**src/rtl/battle_pkg.sv**
```systemverilog
// Shared encodings for the battle screen sequencer: phase states, key codes
// and default HP values.
package battle_pkg;

    typedef enum logic [2:0] {
        ST_HOME        = 3'd0,
        ST_MENU        = 3'd1,
        ST_PLAYER_ATK  = 3'd2,
        ST_MONSTER_ATK = 3'd3,
        ST_RESULT      = 3'd4
    } state_t;

    localparam logic [7:0] KEY_ENTER = 8'h0D;
    localparam logic [7:0] KEY_HEAL  = 8'h68;

    localparam int DEF_PLAYER_HP_MAX  = 300;
    localparam int DEF_MONSTER_HP_MAX = 500;

endpackage

```
**src/rtl/sec_timer.sv**
```systemverilog
// Seconds countdown: a prescaler dividing the system clock into one-second
// ticks driving an 8-bit loadable down-counter.
module sec_timer #(
    parameter int CLKS_PER_SEC = 100000000
) (
    input  logic       i_clk,
    input  logic       i_rst_n,
    input  logic       i_load,
    input  logic [7:0] i_load_val,
    input  logic       i_clear,
    input  logic       i_run,
    output logic [7:0] o_count,
    output logic       o_zero,
    output logic       o_expire
);

    localparam int PW = (CLKS_PER_SEC > 1) ? $clog2(CLKS_PER_SEC) : 1;
    localparam logic [PW-1:0] PRESC_LAST = PW'(CLKS_PER_SEC - 1);

    logic [PW-1:0] presc_q;
    logic [7:0]    count_q;
    logic          tick;

    assign tick     = i_run && (presc_q == PRESC_LAST);
    assign o_count  = count_q;
    assign o_zero   = (count_q == 8'd0);
    // High on the cycle whose edge will take the count from 1 to 0.
    assign o_expire = tick && (count_q == 8'd1);

    always_ff @(posedge i_clk or negedge i_rst_n) begin
        if (!i_rst_n) begin
            presc_q <= '0;
            count_q <= '0;
        end else if (i_load) begin
            presc_q <= '0;
            count_q <= i_load_val;
        end else if (i_clear || !i_run) begin
            presc_q <= '0;
            count_q <= '0;
        end else if (tick) begin
            presc_q <= '0;
            count_q <= (count_q != 8'd0) ? count_q - 8'd1 : 8'd0;
        end else begin
            presc_q <= presc_q + PW'(1);
        end
    end

endmodule

```
**src/rtl/battle_sequencer.sv**
```systemverilog
// Battle screen phase controller: HOME/MENU/PLAYER_ATK/MONSTER_ATK/RESULT with
// HP bookkeeping and attack countdown. Heal support is built when BATTLE_HEAL_EN is defined.
module battle_sequencer
    import battle_pkg::*;
#(
    parameter int HP_W           = 16,
    parameter int DMG_W          = 8,
    parameter int PLAYER_HP_MAX  = DEF_PLAYER_HP_MAX,
    parameter int MONSTER_HP_MAX = DEF_MONSTER_HP_MAX,
    parameter int CLKS_PER_SEC   = 100000000,
    parameter int ATTACK_SECS    = 6,
    parameter int HEAL_AMT       = 50,
    parameter int HEAL_LIMIT     = 3
) (
    input  logic             i_clk,
    input  logic             i_rst_n,
    input  logic             i_key_valid,
    input  logic [7:0]       i_key_code,
    input  logic             i_bar_stop,
    input  logic [DMG_W-1:0] i_hit_dmg,
    input  logic             i_player_hit,
    input  logic [DMG_W-1:0] i_player_dmg,
    output logic [2:0]       o_state,
    output logic             o_bar_active,
    output logic             o_attack_active,
    output logic [HP_W-1:0]  o_player_hp,
    output logic [HP_W-1:0]  o_monster_hp,
    output logic [7:0]       o_sec_left,
    output logic             o_win,
    output logic [1:0]       o_heals_left
);

    localparam logic [HP_W-1:0] P_MAX = HP_W'(PLAYER_HP_MAX);
    localparam logic [HP_W-1:0] M_MAX = HP_W'(MONSTER_HP_MAX);

    state_t          state_q;
    logic [HP_W-1:0] player_hp_q, monster_hp_q;
    logic            win_q;
    logic [HP_W-1:0] hit_ext, pdmg_ext, monster_after, player_after;
    logic            key_enter, death, tmr_load, tmr_clear, tmr_run;
    logic            tmr_zero, tmr_expire, tmr_done;

    // Key, bar and hit inputs are single-cycle strobes with no back-pressure:
    // each is consumed on the edge it is seen or dropped.
    assign key_enter     = i_key_valid && (i_key_code == KEY_ENTER);
    assign hit_ext       = HP_W'(i_hit_dmg);
    assign pdmg_ext      = HP_W'(i_player_dmg);
    assign monster_after = (monster_hp_q > hit_ext)  ? monster_hp_q - hit_ext  : '0;
    assign player_after  = (player_hp_q  > pdmg_ext) ? player_hp_q  - pdmg_ext : '0;

    assign tmr_run   = (state_q == ST_MONSTER_ATK);
    assign death     = tmr_run && i_player_hit && (player_after == '0);
    assign tmr_done  = tmr_expire || tmr_zero;
    assign tmr_load  = (state_q == ST_PLAYER_ATK) && i_bar_stop && (monster_after != '0);
    assign tmr_clear = tmr_run && (death || tmr_done);

    sec_timer #(.CLKS_PER_SEC(CLKS_PER_SEC)) u_sec_timer (
        .i_clk      (i_clk),
        .i_rst_n    (i_rst_n),
        .i_load     (tmr_load),
        .i_load_val (8'(ATTACK_SECS)),
        .i_clear    (tmr_clear),
        .i_run      (tmr_run),
        .o_count    (o_sec_left),
        .o_zero     (tmr_zero),
        .o_expire   (tmr_expire)
    );

`ifdef BATTLE_HEAL_EN
    localparam logic [1:0] HEALS_INIT = 2'(HEAL_LIMIT);
    logic [1:0]    heals_q;
    logic [HP_W:0] heal_sum;
    logic          key_heal;
    assign key_heal     = i_key_valid && (i_key_code == KEY_HEAL);
    assign heal_sum     = {1'b0, player_hp_q} + (HP_W + 1)'(HEAL_AMT);
    assign o_heals_left = heals_q;
`else
    assign o_heals_left = 2'd0;
`endif

    always_ff @(posedge i_clk or negedge i_rst_n) begin
        if (!i_rst_n) begin
            state_q      <= ST_HOME;
            player_hp_q  <= P_MAX;
            monster_hp_q <= M_MAX;
            win_q        <= 1'b0;
`ifdef BATTLE_HEAL_EN
            heals_q      <= HEALS_INIT;
`endif
        end else begin
            case (state_q)
                ST_HOME: if (key_enter) begin
                    state_q      <= ST_MENU;
                    player_hp_q  <= P_MAX;
                    monster_hp_q <= M_MAX;
                    win_q        <= 1'b0;
`ifdef BATTLE_HEAL_EN
                    heals_q      <= HEALS_INIT;
`endif
                end
                ST_MENU: begin
                    if (key_enter) begin
                        state_q <= ST_PLAYER_ATK;
                    end
`ifdef BATTLE_HEAL_EN
                    else if (key_heal && heals_q != 2'd0) begin
                        player_hp_q <= (heal_sum > {1'b0, P_MAX}) ? P_MAX : heal_sum[HP_W-1:0];
                        heals_q     <= heals_q - 2'd1;
                    end
`endif
                end
                ST_PLAYER_ATK: if (i_bar_stop) begin
                    monster_hp_q <= monster_after;
                    if (monster_after == '0) begin
                        state_q <= ST_RESULT;
                        win_q   <= 1'b1;
                    end else begin
                        state_q <= ST_MONSTER_ATK;
                    end
                end
                ST_MONSTER_ATK: begin
                    if (i_player_hit) player_hp_q <= player_after;
                    // A killing hit outranks the countdown ending on the same edge.
                    if (death) begin
                        state_q <= ST_RESULT;
                        win_q   <= 1'b0;
                    end else if (tmr_done) begin
                        state_q <= ST_MENU;
                    end
                end
                ST_RESULT: if (key_enter) state_q <= ST_HOME;
                default: state_q <= ST_HOME;
            endcase
        end
    end

    assign o_state         = state_q;
    assign o_bar_active    = (state_q == ST_PLAYER_ATK);
    assign o_attack_active = (state_q == ST_MONSTER_ATK);
    assign o_player_hp     = player_hp_q;
    assign o_monster_hp    = monster_hp_q;
    assign o_win           = win_q;

endmodule

```
**config.mk**
```make
export PLATFORM = asap7
export DESIGN_NAME = battle_sequencer
export DESIGN_NICKNAME = d
export VERILOG_FILES = /design/src/rtl/battle_pkg.sv /design/src/rtl/sec_timer.sv /design/src/rtl/battle_sequencer.sv
export SDC_FILE = /design/constraint.sdc
export NUM_CORES = 1
export LEC_CHECK = 0
export BUFFER_PORTS_ARGS = -buffer_cell BUFx4_ASAP7_75t_R
export CORE_MARGIN = 1
export CORE_UTILIZATION = 50
export CORNER = BC
export CTS_CLUSTER_SIZE = 20
export DETAILED_ROUTE_END_ITERATION = 7
export PLACE_DENSITY_LB_ADDON = 0.1
export RECOVER_POWER = 50
export SLEW_MARGIN = 0
export SYNTH_ARGS = -nofsm -noshare
export SYNTH_HDL_FRONTEND = slang
export SYNTH_HIERARCHICAL = 1
export SYNTH_MINIMUM_KEEP_SIZE = 0
export SYNTH_SLANG_ARGS = --single-unit
```
**constraint.sdc**
```tcl
# times in ps, capacitances in fF
create_clock -name i_clk -period 510 [get_ports i_clk]
set_input_delay 102 -clock i_clk [delete_from_list [all_inputs] [get_ports i_clk]]
set_output_delay 102 -clock i_clk [all_outputs]
set_load 2 [all_outputs]
```
==> results of run 1 <==
==> worst max path at each step <==
stage / slack [ps] / start / end / depth (start not counted)
floorplan: 90 / i_hit_dmg[0] / u_sec_timer/presc_q[26]$_DFF_PN0_ / 16
global placement: 71 / i_player_dmg[0] / u_sec_timer/presc_q[26]$_DFF_PN0_ / 14
detailed placement: 69 / i_hit_dmg[0] / u_sec_timer/o_count[4]$_DFFE_PN0P_ / 15
CTS: 118 / i_hit_dmg[0] / u_sec_timer/o_count[1]$_DFFE_PN0P_ / 15
global route: 104 / i_hit_dmg[0] / u_sec_timer/o_count[1]$_DFFE_PN0P_ / 15
finish: 109 / i_hit_dmg[0] / u_sec_timer/o_count[1]$_DFFE_PN0P_ / 15
==> layout by cell type, fill, tap and decap left out, types with 3 or more instances in the layout <==
master and n:
AND2x2 24, AND3x1 31, AND4x1 18, AND5x1 6
AO21x1 28, AO21x2 3, AO221x1 6, AO32x1 19
AOI211x1 5, AOI21x1 5, BUFx4 82, DFFASRHQNx1 71
INVx1 65, INVx4 3, MAJx2 15, NAND2x1 29
NAND3x1 3, NOR2x1 16, NOR3x1 4, OA211x2 9
OA21x2 18, OAI21x1 31, OR2x2 12, OR3x1 21
OR4x1 11, OR5x1 5, TIEHIx1 73, TIELOx1 8
XNOR2x2 13, XOR2x2 23
==> cell usage after synthesis (all sizes together), types with 9 or more instances <==
library cell / instances / area share, %
AND2: 25 / 3.0
AND3: 33 / 3.9
AND4: 19 / 2.6
AO21: 31 / 3.7
AO32: 19 / 3.0
BUF: 26 / 3.1
DFFASRHQN: 71 / 36
INV: 67 / 4.1
MAJ: 15 / 2.7
NAND2: 29 / 3.4
NOR2: 16 / 1.9
OA21: 18 / 2.5
OA211: 9 / 1.4
OAI21: 31 / 4.9
OR2: 13 / 1.6
OR3: 25 / 3.1
OR4: 12 / 1.7
XNOR2: 13 / 2.8
XOR2: 23 / 5.0
==> logic make-up (layout without fill, tap and decap cells) <==
family,after synthesis,after routing,share of synthesized area [%]
flip-flops,71,71,36.4
AO/OA/AOI/OAI,131,131,20.3
other,3,81,0.177
buffers and inverters,93,156,7.16
XOR/XNOR,36,36,7.81
AND/OR/NAND/NOR,191,191,25.0
adder cells (fa/ha/maj),17,17,3.21
==> worst max-delay path: stages <==
cell     delay (ps)
BUFx4            18
AND2x2           18
FAx1             22
INVx1            12
MAJx2            23
AO211x2          18
AO21x1           19
AO21x2           25
AO21x2           26
OR2x2            30
INVx4            16
NOR3x1           38
AND2x2           29
AO32x1           23
AO21x1           15
==> per-layer routing <==
layer  track usage (%)  routed length, um  share of wire (%)  vias up
M1                   -                  -                  -     2100
M6                   0                  0                  0        0
M5                2.31                 46                3.1        0
M2                21.2                572                 38     3142
M4                2.92                123                8.2       55
M3                19.0                755                 50      305
M7                   0                  0                  0        -
==> stage by stage <==
stage	hold slack, ps	power, mW	setup WS, ps	std cells	cell area [um2]
6_report	38.8	0.945	109	771	86.7
5_1_grt	41.4	0.978	104	771	86.7
4_1_cts	39.2	0.946	118	771	86.7
3_5_place_dp	39.1	0.815	68.7	757	85.3
3_3_place_gp	38.6	0.810	71.5	757	85.3
2_1_floorplan	36.9	0.682	90.5	620	77.3
==> where the power goes <==
part	switching, mW	internal, mW	leakage (nW)
registers	0.0675	0.222	7.58
logic	0.233	0.290	39.5
clock network	0.0760	0.0568	1.06
==> state kept, by name, summed over array words and instances (netlist names) <==
name and count:
o_monster_hp 16, o_player_hp 16, o_state 3, o_win 1, u_sec_timer/o_count 8, u_sec_timer/presc_q 27
==> area by class of cell <==
type / count / share of cell area [%]
sequential: 71 / 31.0
tie: 81 / 4.09
tap: 88 / 2.96
multi-input combinational: 375 / 48.0
timing repair buffer: 75 / 8.84
clock inverter: 3 / 0.286
clock buffer: 11 / 1.35
inverter: 67 / 3.46
==> metrics.json, run 1 <==
{
  "vias": {"value": 5602},
  "post_synthesis_cells": {"value": 542},
  "cts_bufs_inserted": {"value": 9},
  "status": {"value": "completed"},
  "min_delay_worst_endpoint": {"value": "o_win$_DFFE_PN0P_"},
  "grt_pass1_wl": {"value": 2410, "unit": "um"},
  "path_class": {"value": "input port to flip-flop"},
  "postCtsHoldBufs": {"value": 0},
  "post-cts-setup-buffer-count": {"value": 0},
  "clk_transition_reported_paths": {"value": 16, "unit": "ps"},
  "drtAntennaViolNets": {"value": 0},
  "syn2layout_area_growth": {"value": 17.3, "unit": "%"},
  "postSynth.asyncResetShare": {"value": 100, "unit": "%"},
  "syn_avg_cell_area": {"value": 0.136, "unit": "um2"},
  "yosysWarnings": {"value": 33},
  "worst_skew_pair.late_latency": {"value": 48, "unit": "ps"},
  "die_h": {"value": 14.2, "unit": "um"},
  "max-slew-margin-rel": {"value": 20.9, "unit": "%"},
  "floorplan.die.width": {"value": 14.2, "unit": "um"},
  "grt_max_degree": {"value": 72},
  "rsz0062_at_grt": {"value": "false"},
  "multi_input_gate_area_in_the_final_layout": {"value": 41.6, "unit": "um2"},
  "drt_first_iter_violations": {"value": 139},
  "finalHoldViolations": {"value": 0},
  "regToRegStartpoint": {"value": "o_monster_hp[0]$_DFFE_PN0P_"},
  "num-nets-final": {"value": 711},
  "core": {"value": 144, "unit": "um2"},
  "worstSetupStartpointType": {"value": "input port"},
  "cts.repair.resized": {"value": 0},
  "drt-vias-per-instance": {"value": 7.27},
  "required_time_worst_endpoint": {"value": 552, "unit": "ps"},
  "routed_wl": {"value": 1500, "unit": "um"},
  "boundaryPins": {"value": 77},
  "setup.reg_to_reg.worst_slack": {"value": 125, "unit": "ps"},
  "cp_max_fo": {"value": 16},
  "globalplace.congestion": {"value": 0.577},
  "final.setup.tns": {"value": 0, "unit": "ps"},
  "worst_hold_startpoint": {"value": "o_win$_DFFE_PN0P_"},
  "port_buffers": {"value": 74},
  "timing.rr.end": {"value": "u_sec_timer/o_count[1]$_DFFE_PN0P_"},
  "setup_viol": {"value": 0},
  "num-fill-cells": {"value": 798},
  "ctsHtreeMaxLevel": {"value": 3},
  "drt_pass1_iterations": {"value": 4},
  "worst_r2r_path_depth": {"value": 14},
  "cts_tree": {"value": "done"},
  "power.leakage": {"value": 48.1, "unit": "nW"},
  "arrival": {"value": 443, "unit": "ps"},
  "seq_area": {"value": 26.9, "unit": "um2"},
  "antenna_cells": {"value": 0},
  "power.density_cell_area": {"value": 10900, "unit": "nW/um2"},
  "cts.root.buffer_cell": {"value": "BUFx4"},
  "drv_slew": {"value": 0},
  "initial_core_util": {"value": 51.5, "unit": "%"},
  "overflow": {"value": 0},
  "drt_drc_violations_left": {"value": 0},
  "timing.fmax": {"value": 2500, "unit": "MHz"},
  "finalCritPeriodShare": {"value": 78.5, "unit": "%"},
  "floorplan.die_area": {"value": 201, "unit": "um2"},
  "timing.final.crit_period": {"value": 401, "unit": "ps"},
  "worstMarginPinSlew": {"value": 253, "unit": "ps"},
  "globalRouteTotalUtil": {"value": 9.32, "unit": "%"},
  "layout.core_utilization": {"value": 60.3, "unit": "%"},
  "worst_setup_path_end_kind": {"value": "flip-flop"},
  "finalClockSkew": {"value": 3.13, "unit": "ps"},
  "maxCapViolations": {"value": 0},
  "hpwl": {"value": 1120, "unit": "um"},
  "maximum_clock_path_buffer_count": {"value": 2},
  "worst_hold_path_type": {"value": "flip-flop to flip-flop"},
  "postSynthRegisterBits": {"value": 71},
  "syn-cell-area": {"value": 73.9, "unit": "um2"},
  "route.detailed.wl_per_inst": {"value": 1.94, "unit": "um"},
  "placementRows": {"value": 44},
  "post_route_cells_drive_above_1_share": {"value": 32.4, "unit": "%"},
  "ys_seq_area_share": {"value": 36.4, "unit": "%"},
  "worst_case_vdd_ir_drop": {"value": 0.00309, "unit": "V"},
  "cts.sinks": {"value": 71},
  "synth_flop_cell": {"value": "DFFASRHQNx1"},
  "yosysUniqueCellTypes": {"value": 48},
  "hold_path_depth": {"value": 1},
  "first_global_vias": {"value": 5089}
}
Power figures use the tool's default switching activity.
==> run 2, diff against run 1 <==
--- a/config.mk
+++ b/config.mk
@@ -5,6 +5,7 @@
 export SDC_FILE = /design/constraint.sdc
 export NUM_CORES = 1
 export LEC_CHECK = 0
+export ABC_AREA = 1
 export BUFFER_PORTS_ARGS = -buffer_cell BUFx4_ASAP7_75t_R
 export CORE_MARGIN = 1
 export CORE_UTILIZATION = 50
==> constraint.sdc (replaced) <==
# times in ps, capacitances in fF
create_clock -name i_clk -period 345 [get_ports i_clk]
set_input_delay 69 -clock i_clk [delete_from_list [all_inputs] [get_ports i_clk]]
set_output_delay 69 -clock i_clk [all_outputs]
set_load 2 [all_outputs]
==> run 2 against run 1 <==
Effect of this change: sequential share of layout area fell by 4.3 points; count of clock-buffer cells in the layout increased by 3; synthesized cell count increased by 22%; sequential cell count is the same; largest power group unchanged; worst hold slack improved by 1.6 ps; largest cell class unchanged; first-iteration DRC count is 44% lower; total power fell by 21%; via count grew 4.8%.
==> metrics.json, run 2 <==
{
  "p_clk_share": {"value": 29.6, "unit": "%", "change": "+16 points"},
  "pre_cts_slack": {"value": 1.37, "unit": "ps", "change": "-67.3 ps"},
  "post-layout-total-power": {"value": 744, "unit": "uW", "change": "-21%"},
  "synth_flop_cell": {"value": "DFFASRHQNx1"},
  "worst_hold_slack": {"value": 40.4, "unit": "ps", "change": "+1.59 ps"},
  "largest_register_ff_count": {"value": 27, "change": "unchanged"},
  "placement.cell_area": {"value": 99.0, "unit": "um2", "change": "+16%"},
  "power.density_cell_area": {"value": 7390, "unit": "nW/um2", "change": "-32%"},
  "post_route_cells_drive_above_1_share": {"value": 29.4, "unit": "%", "change": "-3.0 points"},
  "max-slew-margin-rel": {"value": 14.5, "unit": "%", "change": "-6.4 points"},
  "layout.cells.most_common": {"value": "INVx1"},
  "hpwl": {"value": 1280, "unit": "um", "change": "+14%"},
  "post_synthesis_cells": {"value": 660, "change": "+22%"},
  "drtAntennaViolNets": {"value": 0, "change": "unchanged"},
  "postCtsHoldBufs": {"value": 0, "change": "unchanged"},
  "finalHoldViolations": {"value": 0, "change": "unchanged"},
  "syn2layout_area_growth": {"value": 18.0, "unit": "%"},
  "vias": {"value": 5869, "change": "+4.8%"},
  "wl_m2": {"value": 605, "unit": "um", "change": "+5.8%"},
  "finalClockSkew": {"value": 3.06, "unit": "ps", "change": "-0.0705 ps"},
  "most_instantiated_library_cell_after_synthesis": {"value": "INVx1"},
  "drv_slew": {"value": 0, "change": "unchanged"},
  "postSynthRegisterBits": {"value": 71, "change": "unchanged"},
  "grt_pass1_wl": {"value": 2660, "unit": "um", "change": "+10%"},
  "worst_path_max_delay_cell": {"value": "DFFASRHQNx1"},
  "placementRows": {"value": 48, "change": "+9.1%"},
  "floorplan.die_area": {"value": 227, "unit": "um2", "change": "+13%"},
  "syn-cell-area": {"value": 85.3, "unit": "um2", "change": "+15%"},
  "cts.root.buffer_cell": {"value": "BUFx4"},
  "finalCritPeriodShare": {"value": 93.5, "unit": "%"},
  "cts.repair.resized": {"value": 0, "change": "unchanged"},
  "first_global_vias": {"value": 5736, "change": "+13%"},
  "post-cts-setup-buffer-count": {"value": 0, "change": "unchanged"},
  "cp_max_fo": {"value": 6, "change": "-10"},
  "setup_viol": {"value": 0, "change": "unchanged"},
  "layout.core_utilization": {"value": 59.7, "unit": "%", "change": "-0.65 points"},
  "required_time_worst_endpoint": {"value": 378, "unit": "ps", "change": "-174 ps"},
  "cts.sinks": {"value": 71, "change": "unchanged"},
  "p_int": {"value": 460, "unit": "uW", "change": "-19%"},
  "synth.area.top_cells": {"value": "DFFASRHQNx1 32%, NAND2x1 9.5%, NOR2x1 8.4%"},
  "m3_length": {"value": 830, "unit": "um", "change": "+9.9%"},
  "globalplace.congestion": {"value": 0.570, "change": "-1.2%"},
  "routed-wl-m4": {"value": 95, "unit": "um", "change": "-23%"},
  "maximum_clock_path_buffer_count": {"value": 2, "change": "unchanged"},
  "dpl.cell_count": {"value": 907, "change": "+20%"},
  "power.leakage": {"value": 57.4, "unit": "nW", "change": "+19%"},
  "antenna_cells": {"value": 0, "change": "unchanged"},
  "cts_tree": {"value": "done"},
  "share_comb_of_total_power": {"value": 39.7, "unit": "%", "change": "-16 points"},
  "worstSetupStartpointType": {"value": "flip-flop"},
  "stdcell_count": {"value": 923, "change": "+20%"},
  "worst_hold_path_type": {"value": "flip-flop to flip-flop"},
  "arrival": {"value": 356, "unit": "ps", "change": "-87 ps"},
  "power_frac_seq": {"value": 30.7, "unit": "%", "change": "about the same"},
  "drt_first_iter_violations": {"value": 78, "change": "-44%"},
  "worstMarginPinSlew": {"value": 274, "unit": "ps", "change": "+20.6 ps"},
  "worst_case_vdd_ir_drop": {"value": 0.00277, "unit": "V", "change": "-10%"},
  "worst_setup_path_end_kind": {"value": "flip-flop"},
  "core": {"value": 169, "unit": "um2", "change": "+17%"},
  "rsz0062_at_grt": {"value": "false"},
  "overflow": {"value": 0, "change": "unchanged"},
  "synth_commonest_cells": {"value": "103 x INVx1, 93 x NAND2x1, 82 x NOR2x1"},
  "initial_core_util": {"value": 50.6, "unit": "%", "change": "-0.87 points"},
  "p_switching": {"value": 284, "unit": "uW", "change": "-24%"},
  "ys_seq_area_share": {"value": 31.6, "unit": "%", "change": "-4.9 points"},
  "port_buffers": {"value": 74, "change": "unchanged"},
  "boundaryPins": {"value": 77, "change": "unchanged"},
  "num-nets-final": {"value": 853, "change": "+20%"},
  "timing.final.crit_period": {"value": 322, "unit": "ps"},
  "cpLargestDelayFamily": {"value": "simple AND/OR/NAND/NOR gates"},
  "status": {"value": "completed"},
  "post_route_worst_setup_slack": {"value": 22.5, "unit": "ps", "change": "-86.9 ps"},
  "yosysUniqueCellTypes": {"value": 47, "change": "-2.1%"},
  "timing.fmax": {"value": 3100, "unit": "MHz"},
  "die_h": {"value": 15.1, "unit": "um", "change": "+6.4%"},
  "p_sw_share": {"value": 38.2, "unit": "%", "change": "-1.6 points"},
  "maxCapViolations": {"value": 0, "change": "unchanged"},
  "final.setup.tns": {"value": 0, "unit": "ps", "change": "unchanged"},
  "yosysWarnings": {"value": 33, "change": "unchanged"},
  "globalRouteTotalUtil": {"value": 8.88, "unit": "%", "change": "-0.43 points"},
  "clk_transition_reported_paths": {"value": 18, "unit": "ps", "change": "about the same"},
  "floorplan.die.width": {"value": 15.1, "unit": "um", "change": "+6.4%"},
  "drt-vias-per-instance": {"value": 6.36, "change": "-12%"},
  "route.detailed.wl_per_inst": {"value": 1.71, "unit": "um", "change": "-12%"},
  "routed_wl": {"value": 1580, "unit": "um", "change": "+5.5%"},
  "drt_pass1_iterations": {"value": 3, "change": "-1"},
  "worst_skew_pair.late_latency": {"value": 47, "unit": "ps", "change": "about the same"},
  "layout_common_cells": {"value": "103 x INVx1, 92 x NAND2x1, 82 x NOR2x1, 82 x BUFx4, 73 x TIEHIx1"},
  "synthDominantCellAreaShare": {"value": 31.6, "unit": "%", "change": "-4.9 points"},
  "worst_path_largest_cell_delay": {"value": 60, "unit": "ps", "change": "+21 ps"},
  "path_class": {"value": "flip-flop to flip-flop"},
  "registers.top_by_ff_count": {"value": "u_sec_timer/presc_q"},
  "drt_drc_violations_left": {"value": 0, "change": "unchanged"},
  "grt_max_degree": {"value": 72, "change": "unchanged"},
  "top_cell_type_by_total_area_after_synthesis": {"value": "DFFASRHQNx1"},
  "final_area": {"value": 101, "unit": "um2", "change": "+16%"},
  "ctsHtreeMaxLevel": {"value": 3, "change": "unchanged"},
  "critPathMostFrequentCell": {"value": "NAND2x2"},
  "postSynth.asyncResetShare": {"value": 100, "unit": "%", "change": "unchanged"},
  "crit_chain": {"value": "XOR2x1 -> AND2x4 -> INVx2 -> OA21x2 -> INVx4 -> NAND2x2 -> NAND2x2 -> INVx3 -> OAI21x1 -> NAND2x2 -> NOR2x2 -> OR3x2 -> AO21x1 -> OAI21x1 -> NAND2x1 -> NAND2x1"},
  "cts_bufs_inserted": {"value": 9, "change": "unchanged"},
  "cp_num_buf_inv": {"value": 3, "change": "unchanged"},
  "syn_avg_cell_area": {"value": 0.129, "unit": "um2", "change": "-5.2%"}
}
-- run 2: cell count changes in the layout (fill, tap and decap cells not counted), moves of 13 or more --
cell and delta:
AND3x1 -15, AO21x1 -14, INVx1 +38, NOR2x2 +13, OR3x1 -21, AOI21x1 +27, NAND2x1 +63, AND4x1 -14
BUFx3 +16, NOR2x1 +66
-- run 2: final timing paths --
| check | depth (start not counted) | startpoint | endpoint | slack, ps |
|---|---|---|---|---|
| setup / recovery | 16 | o_monster_hp[2]$_DFFE_PN1P_ | u_sec_timer/o_count[3]$_DFFE_PN0P_ | 23 |
| hold / removal | 1 | o_monster_hp[15]$_DFFE_PN0P_ | o_monster_hp[15]$_DFFE_PN0P_ | 40 |
| setup reg to reg | 16 | o_monster_hp[2]$_DFFE_PN1P_ | u_sec_timer/o_count[3]$_DFFE_PN0P_ | 23 |
| hold reg to reg | 1 | o_monster_hp[15]$_DFFE_PN0P_ | o_monster_hp[15]$_DFFE_PN0P_ | 40 |
| max in group asynchronous | 1 | i_rst_n | o_monster_hp[8]$_DFFE_PN1P_ | 174 |
| min in group asynchronous | 1 | i_rst_n | o_player_hp[7]$_DFFE_PN0P_ | 62 |
-- run 2: cell type report --
| type | instances | area [um2] |
|---|---|---|
| repair buffers | 91 | 9.07 |
| tie cells | 81 | 3.54 |
| inverters | 113 | 5.21 |
| clock buffers | 14 | 1.55 |
| well taps | 96 | 2.80 |
| multi-input cells | 455 | 51.4 |
| flip-flops and latches | 71 | 26.9 |
| clock inverters | 2 | 0.160 |
| fillers | 942 | 68.0 |
-- run 2: kinds of logic (layout without fill, tap and decap cells) --
kind of cell             count (synthesis)  after routing  share of synthesized area, %
AO/OA/AOI/OAI                          135            135                          18.4
buffers and inverters                  131            220                          8.22
adder cells (fa/ha/maj)                  6              6                          1.11
other                                    3             81                         0.154
AND/OR/NAND/NOR                        270            270                          32.3
flip-flops                              71             71                          31.6
XOR/XNOR                                44             44                          8.32
-- run 2: power by group through the flow --
stage               Combinational [mW]  Clock, mW  Sequential, mW
finish                           0.295      0.221           0.228
global route                     0.308      0.232           0.230
CTS                              0.296      0.224           0.229
detailed placement               0.295          0           0.234
global placement                 0.293          0           0.234
floorplan                        0.230          0           0.232
-- run 2: routing by layer --
layer  part of all wire (%)  GRT usage [%]
M7                        0              0
M2                       38           19.5
M4                      6.0           1.91
M6                        0              0
M5                      3.1           2.63
M3                       53           19.0
